<file path="src/rtl/sysmgr_seq.sv">
// Reset sequencer and fs timebase. Holds resets until a synchronised PLL lock has been
// seen, then releases rst_out bit by bit. Also generates the fs square wave, the fs strobe and a frame counter.
module sysmgr_seq #(
    parameter int RST_CYCLES  = 128,
    parameter int N_RST       = 2,
    parameter int STAGGER     = 16,
    parameter int FS_DIV_LOG2 = 8,
    parameter int LOCK_SYNC   = 2
) (
    input  logic             clk_256fs,
    input  logic             rst,
    input  logic             pll_lock,
    input  logic             sw_rst_req,
    input  logic             lock_lost_clr,
    output logic [N_RST-1:0] rst_out,
    output logic             clk_fs,
    output logic             fs_strobe,
    output logic [15:0]      frame_cnt,
    output logic             lock_lost,
    output logic             ready
);

    localparam int CNT_MAX = RST_CYCLES + (N_RST - 1) * STAGGER;
    localparam int CNT_W   = $clog2(CNT_MAX + 1);

    typedef enum logic [1:0] {
        WAIT_LOCK = 2'd0,
        STRETCH   = 2'd1,
        RUN       = 2'd2
    } state_t;

    state_t                 state_q, state_d;
    logic [CNT_W-1:0]       cnt_q, cnt_d;
    logic [N_RST-1:0]       rst_out_q, rst_out_d;
    logic                   ready_q, ready_d;
    logic                   lock_lost_q, lock_lost_d;
    logic [LOCK_SYNC-1:0]   sync_q, sync_d;
    logic [FS_DIV_LOG2-1:0] div_q, div_d;
    logic                   clk_fs_q, clk_fs_d;
    logic                   fs_strobe_q, fs_strobe_d;
    logic [15:0]            frame_cnt_q, frame_cnt_d;
    logic                   lock_s;
    logic                   lock_loss;

    assign lock_s = sync_q[LOCK_SYNC-1];

    always_comb begin
        sync_d      = {sync_q[LOCK_SYNC-2:0], pll_lock};
        state_d     = state_q;
        cnt_d       = cnt_q;
        rst_out_d   = rst_out_q;
        ready_d     = ready_q;
        lock_loss   = 1'b0;

        case (state_q)
            WAIT_LOCK: begin
                rst_out_d = '1;
                cnt_d     = '0;
                ready_d   = 1'b0;
                if (lock_s) state_d = STRETCH;
            end
            STRETCH: begin
                cnt_d = cnt_q + 1'b1;
                for (int i = 0; i < N_RST; i++) begin
                    if (int'(cnt_q) == RST_CYCLES + i * STAGGER - 1) begin
                        rst_out_d[i] = 1'b0;
                        if (i == N_RST - 1) begin
                            state_d = RUN;
                            ready_d = 1'b1;
                        end
                    end
                end
            end
            RUN: begin
                ready_d = 1'b1;
            end
            default: begin
                state_d = WAIT_LOCK;
            end
        endcase

        // Lock loss outranks a software request; both restart the release sequence.
        if (state_q != WAIT_LOCK) begin
            if (!lock_s) begin
                state_d   = WAIT_LOCK;
                cnt_d     = '0;
                rst_out_d = '1;
                ready_d   = 1'b0;
                lock_loss = 1'b1;
            end else if (sw_rst_req) begin
                state_d   = STRETCH;
                cnt_d     = '0;
                rst_out_d = '1;
                ready_d   = 1'b0;
            end
        end

        if (lock_loss)          lock_lost_d = 1'b1;
        else if (lock_lost_clr) lock_lost_d = 1'b0;
        else                    lock_lost_d = lock_lost_q;

        div_d = rst_out_q[0] ? '0 : div_q + 1'b1;
        // Gating with the next reset value keeps a stray strobe from escaping on re-entry.
        clk_fs_d    = div_q[FS_DIV_LOG2-1] & ~rst_out_d[0];
        fs_strobe_d = (&div_q) & ~rst_out_d[0];

        if (rst_out_q[0])     frame_cnt_d = '0;
        else if (fs_strobe_q) frame_cnt_d = frame_cnt_q + 16'd1;
        else                  frame_cnt_d = frame_cnt_q;
    end

    always_ff @(posedge clk_256fs) begin
        if (rst) begin
            state_q     <= WAIT_LOCK;
            cnt_q       <= '0;
            rst_out_q   <= '1;
            ready_q     <= 1'b0;
            lock_lost_q <= 1'b0;
            sync_q      <= '0;
            div_q       <= '0;
            clk_fs_q    <= 1'b0;
            fs_strobe_q <= 1'b0;
            frame_cnt_q <= '0;
        end else begin
            state_q     <= state_d;
            cnt_q       <= cnt_d;
            rst_out_q   <= rst_out_d;
            ready_q     <= ready_d;
            lock_lost_q <= lock_lost_d;
            sync_q      <= sync_d;
            div_q       <= div_d;
            clk_fs_q    <= clk_fs_d;
            fs_strobe_q <= fs_strobe_d;
            frame_cnt_q <= frame_cnt_d;
        end
    end

    assign rst_out   = rst_out_q;
    assign ready     = ready_q;
    assign lock_lost = lock_lost_q;
    assign clk_fs    = clk_fs_q;
    assign fs_strobe = fs_strobe_q;
    assign frame_cnt = frame_cnt_q;

endmodule

</file>
<file path="config.mk">
export PLATFORM = ihp-sg13g2
export DESIGN_NAME = sysmgr_seq
export DESIGN_NICKNAME = d
export VERILOG_FILES = /design/src/rtl/sysmgr_seq.sv
export SDC_FILE = /design/constraint.sdc
export NUM_CORES = 1
export LEC_CHECK = 0
export ABC_CLOCK_PERIOD_IN_PS = 1000
export BUFFER_PORTS_ARGS = -buffer_cell sg13g2_buf_4
export CAP_MARGIN = 10
export CORE_MARGIN = 17
export CORE_UTILIZATION = 51
export CTS_CLUSTER_SIZE = 7
export DETAILED_ROUTE_END_ITERATION = 6
export GPL_ROUTABILITY_DRIVEN = 0
export PLACE_DENSITY = 0.89
export SLEW_MARGIN = 5
export SYNTH_ARGS = -nofsm -noshare
export SYNTH_HDL_FRONTEND = slang
export SYNTH_SLANG_ARGS = --single-unit
</file>
<file path="constraint.sdc">
create_clock -name clk_256fs -period 1 [get_ports clk_256fs]
set_input_delay 0.15 -clock clk_256fs [delete_from_list [all_inputs] [get_ports clk_256fs]]
set_output_delay 0.15 -clock clk_256fs [all_outputs]
set_load 0.02 [all_outputs]
</file>
**Word level (Yosys, flattened, before mapping)**

Index checks and enable logic that the tools add are counted.

- Add/sub/neg operators: 3
- Equality and inequality tests: 4
- Muxes and demuxes: 25
- Bitwise gates (word level): 3
- Reduce and logical (&&, ||, !) cells: 5

Operators with widths:

| operator | number |
|---|---|
| 8-bit two-way mux | 3 |
| 16-bit by 1-bit adder with 16-bit output (second input constant) | 1 |
| 8-bit by 1-bit adder with 8-bit output (second input constant) | 2 |
| 8-bit equality test (second input constant) | 2 |
| 2-bit two-way mux | 8 |
| 8-bit case mux with 2 select lines | 1 |
| 1-bit two-way mux | 10 |
| 8-bit AND reduction | 1 |
| 2-bit case mux with 3 select lines | 1 |
| 2-bit case mux with 2 select lines | 1 |
| 2-bit nonzero test | 2 |
| 1-bit case mux with 3 select lines | 1 |
| 1-bit AND | 2 |
| 2-bit by 1-bit equality test with 1-bit output (second input constant) | 1 |
| 2-bit equality test (second input constant) | 1 |
| 2-bit logical NOT | 1 |
| 2-bit OR reduction | 1 |
| 1-bit inverter | 1 |

- Flip-flop bits (word level): 42
- Input bits: 5
- Output and inout bits: 22
- Logic and storage cells: 50

**Longest topological paths before layout**

Gate-level depths: netlist of run 1.

- Depth in word-level cells: 8
- Gate-level depth with buffers: 5
- Mapped depth without buffers: 4

**Least setup slack after synthesis of run 1**

No wires, ideal clock.

- Path kind: reg2reg
- Start point: register frame_cnt_q[0], in the netlist frame_cnt[0]
- End point: register frame_cnt_q[12], in the netlist frame_cnt[12]
- Setup time: 0.124 ns
- Data arrival time: 0.882 ns
- Setup slack: -0.006 ns
- Cell stages (with the launch flop): 6
- Path buffers: 1
- Period minus slack after synthesis: 1.006 ns
- Path through: dfrbpq_1 > nand4_1 > buf_1 > nor4_1 > xnor2_1 > nor2_1

- Word-level cells in the longest chain between the ends: 1

Ends and longest elaborated chain:

| item | RTL line | source |
|---|---|---|
| start, declared | 41 | `logic [15:0] frame_cnt_q, frame_cnt_d;` |
| start signal, assigned | 134 | `frame_cnt_q <= frame_cnt_d;` |
| 16-bit by 1-bit adder with 16-bit output | 108 | `else if (fs_strobe_q) frame_cnt_d = frame_cnt_q + 16'd1;` |

No other way between the ends.
A chain may end at the register's enable or synchronous reset.

**Worst setup path after layout of run 1**

- Start point: register frame_cnt_q[1], in the netlist frame_cnt[1]
- End point: register frame_cnt_q[8], in the netlist frame_cnt[8]

Same word-level chain as after synthesis.

==> results.md, run 1 <==
- # port buffers: 26
- Vias in the first global route: 1489
- CP endpoint kind: flip-flop
- Lkg Pwr: 143.3 nW
- Yosys warns: 1
- Total Die Area: 13640 sq um
- Detailed Routing Iterations Pass 1: 4
- Top sig layer: Metal4
- RSZ-0062 raised after global routing: yes
- Final worst slack: 0.02235 ns
- Tcrit/Tclk final: 97.77%
- Status: completed
- Vias/cell: 5.078
- Crit path kind: flip-flop to flip-flop
- Row count: 21
- Worst min-delay path class: input pin to flip-flop
- Minimum clock period: 0.9777 ns
- Metal2 Wirelength: 3179 um
- Die width: 116.8 um
- Pwr dens: 658.3 nW/um^2
- Yosys reg bits: 42
- CTS tree: built
- Largest net degree at the start of global routing: 9
- Synth top area share: 58.85%
- Syn avg cell area: 18.60 sq um
- Worst Tran Pin Value: 0.1921 ns
- Slew headroom: 92.34%
- Final layout net count: 295
- Remaining DRCs: 0
- Starting Density: 53.66%
- Hold Fails Final Rpt: 0
- Die H: 116.8 um
- Number of max-cap violations: 0
- I/O pin count: 27
- Wire per inst: 18.93 um
- Crit-path max FO: 7
- DR iter-0 viols: 70
- # Taps: 0
- Max frequency: 1023 MHz
- Num Clock Sinks: 42
- Share of layout cells above drive strength 1: 18.71%
- Metal4 wire len: 97 um
- Clock Latency Late Sink: 0.23 ns
- Synthesized instance count: 188
- Core area: 6516 sq um
- Post-Route WL: 5564 um
- Detailed placer's ending HPWL: 4230 um
- Total track usage: 5.911%
- Commonest non-fill, non-tap cell in the layout: tiehi
- CP arrival: 1.09 ns
- Synth top area cells: dfrbpq_1 59%, xnor2_1 8.7%, nor2_1 7.3%
- Reg clk slew, reported paths: 0.05 ns
- Synth area leader: dfrbpq_1
- H-tree depth: 3
- Area grow syn2layout: 31.76%
- GRT overflow: 0
- Post-synthesis cell type count: 24
- Most frequent cells in the layout: 42 x tiehi, 40 x dfrbpq_1, 37 x buf_4, 35 x nor2_1
- Slew Viols, Final: 0
- DR vias: 1493
- Max-fanout violation count: 0
- Sequential area share after synthesis: 58.85%
- Peak VDD IR: 3.377 mV
- Setup violators final: 0
- Setup TNS: 0 ns
- Post-Syn Area: 3496 sq um
- Worst Setup Start Kind: flip-flop
- Global-route wire length before repair: 8848 um
- Clock tree buffer depth: 2
- WL Metal3: 2288 um
- Pre-CTS setup slack: -0.0008628 ns
- Inserted Diodes: 0
- Root Driver: buf_4
- Antenna violations before repair: 0
- WP data required: 1.11 ns
- Final ANT Viol Nets: 0
- Cts bufs inserted: 9
- Clock Skews: 0.004659 ns
## final timing paths
| check | start | to | slack, ns | cells after the start |
|---|---|---|---|---|
| worst max-delay path | frame_cnt[1]$_SDFFE_PP0P_ | frame_cnt[8]$_SDFFE_PP0P_ | 0.02 | 6 |
| worst min-delay path | rst | sync_q[0]$_SDFF_PP0_ | 0.06 | 2 |
| worst max register to register | frame_cnt[1]$_SDFFE_PP0P_ | frame_cnt[8]$_SDFFE_PP0P_ | 0.02 | 6 |
| worst min register to register | sync_q[0]$_SDFF_PP0_ | sync_q[1]$_SDFF_PP0_ | 0.27 | 1 |
## cell families (layout without fill, tap and decap cells)
kind of cell           count (synthesis)  count (layout)  synth area share (%)
buffers and inverters                 16              81                 2.802
AO/OA/AOI/OAI                          9               9                 2.698
XOR/XNOR                              29              29                 12.04
flip-flops                            42              42                 58.85
other                                  1              42                0.2076
AND/OR/NAND/NOR                       91              91                 23.40
## Yosys cell counts
cell and number:
a21oi_1 4, nand2b_1 3, nand3b_1 1, nand2_1 8, and4_1 4, xnor2_1 21
o21ai_1 2, xor2_1 8, nand3_1 8, nor2_1 35, a21o_2 1, tiehi 1
dfrbpq_1 42, or4_1 1, a21o_1 2, buf_1 6, nor4_2 1, or2_1 2
nor4_1 9, nor2b_1 7, inv_1 10, nor3_1 7, and3_1 1, nand4_1 4
## metrics by stage
step                hold slack [ns]  cell area, sq um  util (%)  total power, mW  std cells
detailed placement           0.2661              4316     66.25            2.329        274
global placement             0.2598              4316     66.25            2.328        274
floorplan                    0.2028              3796         -            2.315        229
global route                0.03934              4607     70.70            3.128        294
CTS                         0.05675              4480     68.76            3.049        289
finish                      0.06442              4607     70.70            3.033        294
## what timing repair did
item / CTS / global route
endpoints found under the setup margin: 2 / 16
pin swaps: 0 / 10
cloned: 0 / 0
setup buffers: 0 / 5
hold buffers: 0 / 0
gates resized for setup: 0 / 18
## final cells by class
| type | instances | area, sq um |
|---|---|---|
| clock inverter | 6 | 32.66 |
| fill | 292 | 1909 |
| timing repair buffer | 56 | 622.3 |
| sequential | 42 | 2061 |
| tie | 42 | 304.8 |
| clock buffer | 9 | 130.6 |
| multi-input combinational | 129 | 1401 |
| inverter | 10 | 54.43 |
## flip-flops by register name, summed over array words and instances (netlist names)
register	count
clk_fs	1
cnt_q	8
div_q	8
frame_cnt	16
fs_strobe	1
lock_lost	1
ready	1
rst_out	2
state_q	2
sync_q	2
## routing by layer
layer	track usage (%)	vias up
Metal5	0	-
Metal4	0	0
Metal3	8.601	18
Metal2	16.02	651
Metal1	-	824
## worst max-delay path, stage by stage (launching register included)
cell	delay, ns
dfrbpq_1	0.19
nand4_1	0.13
buf_4	0.12
buf_2	0.10
nor3_1	0.14
xnor2_1	0.12
nor2_1	0.05
## power by group
group | total (mW) | switching (mW) | internal [mW]
clock | 0.730 | 0.381 | 0.348
sequential | 2.26 | 0.00192 | 2.26
combinational | 0.0410 | 0.0265 | 0.0145
total | 3.03 | 0.410 | 2.62
No activity file was read; power rests on OpenSTA's default activity.
==> inputs of run 2 (changes only) <==
- ABC_AREA: not set -> 1
- CORE_UTILIZATION: 51 -> 50
- PLACE_DENSITY: 0.89 -> 0.88
==> run 2 against run 1 <==
  * The flow now finishes with violations (negative setup slack)
  * Sequential share of layout area increased by 0.49 points
  * Global-route usage decreased by 0.099 points
  * Sequential power about the same
  * Hold slack gained 0.0028 ns
  * Utilization increased by 0.55 points
  * Register-to-register slack lost 0.10 ns
  * Critical path type unchanged
==> results.md, run 2 <==
- Status: finished, violations left
- Violated checks: negative setup slack
- Starting Density: 51.76% (-1.9 points)
- Yosys warns: 1 (unchanged)
- Lkg Pwr: 144.7 nW (+1.0%)
- Fill count: 278 (-4.8%)
- Clock tree buffer depth: 2 (unchanged)
- Post-Route WL: 5725 um (+2.9%)
- Mux contribution to synthesized area: 0% (unchanged)
- Inst Count DP: 287 (+4.7%)
- # Taps: 0 (unchanged)
- Commonest non-fill, non-tap cell in the layout: tiehi
- Die width: 115.6 um (-0.99%)
- Number of flip-flops in the largest register: 16 (unchanged)
- DP Area: 4200 sq um (-2.7%)
- CP arrival: 1.19 ns (+0.10 ns)
- Num Clock Sinks: 42 (unchanged)
- Pwr dens: 664.1 nW/um^2 (+0.88%)
- Worst hold start: rst
- Max frequency: 928.3 MHz (-9.2%)
- Multi-input gate area: 1210 sq um (-14%)
- Worst path cell trace: nand3_1 -> nor2_2 -> nand3_1 -> nor3_2 -> nand3_1 -> nand2_1 -> nor2b_2
- FF-to-FF Start: frame_cnt[4]$_SDFFE_PP0P_
- DR iter-0 viols: 71 (+1.4%)
- Worst r2r dst: frame_cnt[15]$_SDFFE_PP0P_
- Finished Core Util: 71.26% (+0.55 points)
- Clock Skews: 0.004018 ns (-0.0006408 ns)
- Top cells by count, synth: 42 x dfrbpq_1, 33 x nor2_1, 24 x inv_1
- Setup violators final: 2 (+2)
- Compound-Gate Fraction of Synth Area: 3.863% (+1.2 points)
- Main synth FF type: dfrbpq_1
- Post-synthesis cell type count: 26 (+8.3%)
- Hold path cells: 2 (unchanged)
- Synthesized-area fraction occupied by and/or/nand/nor cells: 29.34% (+5.9 points)
- Die H: 115.6 um (-0.99%)
- Slowest cell on crit path: dfrbpq_2
- Total track usage: 5.812% (-0.099 points)
- Worst Tran Pin Value: 0.2811 ns (+0.08900 ns)
- Clock Latency Late Sink: 0.23 ns (about the same)
- XOR/XNOR Fraction of Synth Area: 0.4355% (-12 points)
- WP data required: 1.12 ns (about the same)
- Tcrit/Tclk final: 107.7% (+10 points)
- Synthesized instance count: 196 (+4.3%)
- Core area: 6439 sq um (-1.2%)
- Worst Setup Start Kind: flip-flop
- Hold_buf cts: 0 (unchanged)
- # port buffers: 26 (unchanged)
- Hold Path End: sync_q[1]$_SDFF_PP0_
- Yosys reg bits: 42 (unchanged)
- Most frequent cells in the layout: 42 x tiehi, 35 x buf_4, 35 x buf_1, 32 x dfrbpq_1, 30 x nor2_1
- Peak VDD IR: 3.430 mV (+1.6%)
- Hold Fails Final Rpt: 0 (unchanged)
- Design area: 4589 sq um (-0.39%)
- Hold slack: 0.06724 ns (+0.002825 ns)
- Non-filler cells, final: 319 (+8.5%)
- Remaining DRCs: 0 (unchanged)
- Sequential area share after synthesis: 61.73% (+2.9 points)
- Final worst slack: -0.07721 ns (-0.09956 ns)
- Slew headroom: 88.79% (-3.5 points)
- Most used cell, CP: nand3_1
- Share of layout cells above drive strength 1: 27.27% (+8.6 points)
- Critical path's top delay family: simple AND/OR/NAND/NOR gates
- Synth area leader: dfrbpq_1
- RSZ-0062 raised after global routing: yes
- Detailed Routing Iterations Pass 1: 4 (unchanged)
- Count leader, synth: dfrbpq_1
- Crit-path max FO: 3 (-4)
- Slew Viols, Final: 0 (unchanged)
- Crit path kind: flip-flop to flip-flop
- Final ANT Viol Nets: 0 (unchanged)
- H-tree depth: 3 (unchanged)
- Antenna violations before repair: 0 (unchanged)
- Critical Path Max Stage Delay: 0.19 ns (about the same)
- Worst min-delay path class: input pin to flip-flop
- Buf/Inv on CP: 0 (-2)
- Area grow syn2layout: 37.67%
- Post-Syn Area: 3333 sq um (-4.7%)
- Inserted Diodes: 0 (unchanged)
- Pre-CTS setup slack: -0.008449 ns (-0.007586 ns)
- Max-fanout violation count: 0 (unchanged)
- Final layout net count: 319 (+8.1%)
- Vias/cell: 4.975 (-2.0%)
- FF-to-FF path depth: 7 (+1)
- Register area: 2076 sq um (+0.70%)
- Root Driver: buf_4
- Synth top area share: 61.73% (+2.9 points)
- Vias in the first global route: 1485 (-0.27%)
- Global-route wire length before repair: 8647 um (-2.3%)
- Number of max-cap violations: 0 (unchanged)
- Detailed placer's ending HPWL: 4086 um (-3.4%)
- GRT overflow: 0 (unchanged)
- Minimum clock period: 1.077 ns (+0.09956 ns)
- R2R setup slack: -0.08 ns (-0.10 ns)
- DR vias: 1587 (+6.3%)
- Wire per inst: 17.95 um (-5.2%)
- CP endpoint kind: flip-flop
- Reg clk slew, reported paths: 0.05 ns (about the same)
- Total Die Area: 13370 sq um (-2.0%)
- Largest family of logic cells by synthesized area: simple AND/OR/NAND/NOR gates
- Synth top area cells: dfrbpq_1 62%, nor2_1 7.2%, nor3_1 6.3%
- Syn avg cell area: 17.01 sq um (-8.6%)
- Cts bufs inserted: 9 (unchanged)
- CTS tree: built
- I/O pin count: 27 (unchanged)
- Largest net degree at the start of global routing: 9 (unchanged)
- Row count: 21 (unchanged)
## run 2: changes by cell type after synthesis, moves of 6 or more
cell / before / now
buf_1: 6 / 0
nand2_1: 8 / 21
nor4_1: 9 / 1
xnor2_1: 21 / 0
nor3_1: 7 / 23
inv_1: 10 / 24
xor2_1: 8 / 1
## run 2: power breakdown
part	switching (mW)	internal, mW
clock network	0.385	0.360
registers	0.00155	2.26
logic	0.0268	0.0128
## run 2: repair_timing
action | 4_1_cts | 5_1_grt
setup buffers | 5 | 11
hold endpoints to repair | 0 | 0
pin swaps | 2 | 9
gates resized for setup | 0 | 29
endpoints found under the setup margin | 3 | 18
## run 2: final cells by class
cell class / count / share of cell area [%]
timing repair buffer: 67 / 14.99
sequential: 42 / 45.24
clock inverter: 6 / 0.7117
multi-input combinational: 127 / 26.37
tie: 42 / 6.643
inverter: 25 / 3.045
clock buffer: 10 / 3.005
## run 2: logic make-up (layout without fill, tap and decap cells)
group | count (synthesis) | after routing
simple gates | 113 | 113
compound gates | 13 | 13
buf+inv | 26 | 108
other cells | 1 | 42
flops | 42 | 42
xor+xnor | 1 | 1
## run 2: per-stage QoR
stage          setup TNS (ns)  power, mW
2_1_floorplan        -0.03184      2.315
3_3_place_gp                0      2.327
3_5_place_dp         -0.01068      2.328
4_1_cts              -0.02924      3.055
5_1_grt               -0.8361      3.130
6_report              -0.1379      3.047
## run 2: how the worst max path moves through the flow
stage,from,to,depth (start not counted)
CTS,frame_cnt[5]$_SDFFE_PP0P_,frame_cnt[15]$_SDFFE_PP0P_,7
detailed placement,frame_cnt[5]$_SDFFE_PP0P_,frame_cnt[15]$_SDFFE_PP0P_,7
finish,frame_cnt[4]$_SDFFE_PP0P_,frame_cnt[15]$_SDFFE_PP0P_,7
floorplan,frame_cnt[3]$_SDFFE_PP0P_,frame_cnt[15]$_SDFFE_PP0P_,7
global route,frame_cnt[1]$_SDFFE_PP0P_,frame_cnt[15]$_SDFFE_PP0P_,7
global placement,frame_cnt[5]$_SDFFE_PP0P_,frame_cnt[14]$_SDFFE_PP0P_,7
## run 2: worst reg2reg max path, stage delays in order, from the launching register on
cell and delay [ns]:
dfrbpq_2 0.19, nand3_1 0.13, nor2_2 0.09, nand3_1 0.14, nor3_2 0.16, nand3_1 0.15, nand2_1 0.08, nor2b_2 0.04
## run 2: per-layer routing
metal	up-vias	wire length [um]	global-route usage, %
Metal1	863	-	-
Metal2	675	3476	17.16
Metal5	-	6	0
Metal3	47	2038	7.337
Metal4	2	203	0.1412
==> inputs of run 3 (changes only) <==
--- a/config.mk
+++ b/config.mk
@@ -14,5 +14,4 @@
 export CTS_CLUSTER_SIZE = 7
 export DETAILED_ROUTE_END_ITERATION = 6
-export GPL_ROUTABILITY_DRIVEN = 0
 export PLACE_DENSITY = 0.88
 export SLEW_MARGIN = 5
==> constraint.sdc (replaced) <==
create_clock -name clk_256fs -period 1 [get_ports clk_256fs]
set_input_delay 0.15 -clock clk_256fs [delete_from_list [all_inputs] [get_ports clk_256fs]]
set_output_delay 0.15 -clock clk_256fs [all_outputs]
set_load 0.1 [all_outputs]
==> run 3 against run 2 <==
  * The flow still finishes with violations (negative setup slack)
  * Non-clock buffer count down 15
  * Sequential power about the same
  * Global-route usage up 0.090 points
  * Critical path type unchanged
  * Clock power down 0.9%
  * Register-to-register slack better by 0.02 ns
==> results.md, run 3 (synthesis gave the netlist of run 2 again) <==
- Crit path kind: flip-flop to flip-flop
- Lkg Pwr: 151.6 nW (+4.7%)
- DP Area: 4184 sq um (-0.39%)
- DR vias: 1491 (-6.0%)
- Detailed Routing Iterations Pass 1: 4 (unchanged)
- Antenna violations before repair: 0 (unchanged)
- Buf/Inv on CP: 1 (+1)
- Clock Skews: 0.004173 ns (+0.0001550 ns)
- Commonest non-fill, non-tap cell in the layout: tiehi
- I/O pin count: 27 (unchanged)
- DR iter-0 viols: 42 (-41%)
- Detailed placer's ending HPWL: 4105 um (+0.47%)
- Starting Density: 51.76% (unchanged)
- CP arrival: 1.15 ns (-0.04 ns)
- Clock Latency Late Sink: 0.23 ns (about the same)
- Crit-path max FO: 3 (unchanged)
- Die H: 115.6 um (unchanged)
- Gpl congestion: 0.4702
- Critical path's top delay family: simple AND/OR/NAND/NOR gates
- Row count: 21 (unchanged)
- Slew Viols, Final: 0 (unchanged)
- Most used cell, CP: nand3_1
- Reg clk slew, reported paths: 0.05 ns (about the same)
- Design area: 4502 sq um (-1.9%)
- Non-filler cells, final: 304 (-4.7%)
- Inserted Diodes: 0 (unchanged)
- Share of layout cells above drive strength 1: 30.26% (+3.0 points)
- Multi-input gate area: 1219 sq um (+0.75%)
- GRT overflow: 0 (unchanged)
- Status: finished, violations left
- RSZ-0062 raised after global routing: yes
- Slowest cell on crit path: dfrbpq_2
- Worst Tran Pin Value: 0.2422 ns (-0.03885 ns)
- WL Metal3: 1988 um (-2.5%)
- Pwr dens: 677.0 nW/um^2 (+1.9%)
- Clock tree buffer depth: 2 (unchanged)
- Die width: 115.6 um (unchanged)
- Largest net degree at the start of global routing: 9 (unchanged)
- Total track usage: 5.902% (+0.090 points)
- Max frequency: 942.7 MHz (+1.5%)
- Worst Setup Start Kind: flip-flop
- Most frequent cells in the layout: 42 x tiehi, 36 x buf_4, 28 x inv_1, 27 x nor2_1, 27 x dfrbpq_1
- Area grow syn2layout: 35.06%
- Core area: 6439 sq um (unchanged)
- Num Clock Sinks: 42 (unchanged)
- CTS tree: built
- Register area: 2085 sq um (+0.44%)
- Peak VDD IR: 5.221 mV (+52%)
- Post-Route WL: 5381 um (-6.0%)
- Vias in the first global route: 1470 (-1.0%)
- Metal2 Wirelength: 3331 um (-4.2%)
- Hold_buf cts: 0 (unchanged)
- Max-fanout violation count: 0 (unchanged)
- Hold Fails Final Rpt: 0 (unchanged)
- Worst min-delay path class: input pin to flip-flop
- WP data required: 1.09 ns (-0.03 ns)
- Number of flip-flops in the largest register: 16 (unchanged)
- Tcrit/Tclk final: 106.1% (-1.6 points)
- Critical Path Max Stage Delay: 0.20 ns (about the same)
- Slew headroom: 90.34% (+1.5 points)
- Final ANT Viol Nets: 0 (unchanged)
- Metal4 wire len: 61 um (-70%)
- Setup violators final: 5 (+3)
- Remaining DRCs: 0 (unchanged)
- Cts bufs inserted: 9 (unchanged)
- # Taps: 0 (unchanged)
- Final layout net count: 304 (-4.7%)
- Final worst slack: -0.06080 ns (+0.01641 ns)
- Worst path cell trace: nand3_1 -> nor2_2 -> nand3_1 -> buf_1 -> and2_1 -> nor3_1
- Inst Count DP: 282 (-1.7%)
- Root Driver: buf_4
- Wire per inst: 17.70 um (-1.4%)
- Global-route wire length before repair: 8776 um (+1.5%)
- Total Die Area: 13370 sq um (unchanged)
- Vias/cell: 4.905 (-1.4%)
- Number of max-cap violations: 0 (unchanged)
- Hold slack: 0.06894 ns (+0.001694 ns)
- Minimum clock period: 1.061 ns (-0.01641 ns)
- H-tree depth: 3 (unchanged)
- CP endpoint kind: flip-flop
- Fill count: 275 (-1.1%)
- # port buffers: 26 (unchanged)
- Violated checks: negative setup slack
[run 3: changes by cell type in the layout (fill, tap and decap cells not counted), sizes merged]
cell | previous run | this run
buf | 77 | 62
[run 3: where the power goes]
group / total (mW) / switching, mW / internal (mW)
Sequential: 2.26 / 0.00112 / 2.26
Clock: 0.738 / 0.379 / 0.360
Combinational: 0.0450 / 0.0311 / 0.0139
Total: 3.05 / 0.411 / 2.64
[run 3: final cells by class]
class                   count  share of cell area (%)
flip-flops and latches     42                   46.31
inverters                  25                   3.144
clock buffers              10                   3.063
clock inverters             6                  0.7255
repair buffers             52                   12.90
multi-input cells         127                   27.09
tie cells                  42                   6.771
[run 3: path summary, 6_finish.rpt]
| kind | slack, ns | depth (start not counted) | end | startpoint |
|---|---|---|---|---|
| worst max-delay path | -0.06 | 6 | frame_cnt[12]$_SDFFE_PP0P_ | frame_cnt[5]$_SDFFE_PP0P_ |
| worst min-delay path | 0.07 | 2 | sync_q[0]$_SDFF_PP0_ | pll_lock |
| worst min register to register | 0.26 | 1 | sync_q[1]$_SDFF_PP0_ | sync_q[0]$_SDFF_PP0_ |
| worst max register to register | -0.06 | 6 | frame_cnt[12]$_SDFFE_PP0P_ | frame_cnt[5]$_SDFFE_PP0P_ |
[run 3: routing by layer]
| metal | GRT usage [%] | up-vias | share of wire, % |
|---|---|---|---|
| Metal5 | 0 | - | 0 |
| Metal4 | 0 | 0 | 1.1 |
| Metal3 | 7.833 | 12 | 37 |
| Metal2 | 17.06 | 644 | 62 |
| Metal1 | - | 835 | - |
[run 3: what timing repair did]
| item | 4_1_cts | 5_1_grt |
|---|---|---|
| setup buffers | 1 | 6 |
| pin swaps | 5 | 7 |
| gates cloned | 0 | 0 |
| setup endpoints to repair | 8 | 17 |
| gates resized for setup | 5 | 23 |
[run 3: metrics by stage]
step / util (%) / power, mW / setup slack, ns / setup TNS (ns)
after floorplan: - / 2.319 / -0.2060 / -0.7452
after global placement: 64.98 / 2.332 / 0.02175 / 0
after detailed placement: 64.98 / 2.333 / -0.04030 / -0.1087
after CTS: 68.08 / 3.066 / -0.05860 / -0.1975
after global routing: 69.91 / 3.148 / -0.1288 / -0.9051
final: 69.91 / 3.047 / -0.06080 / -0.2254
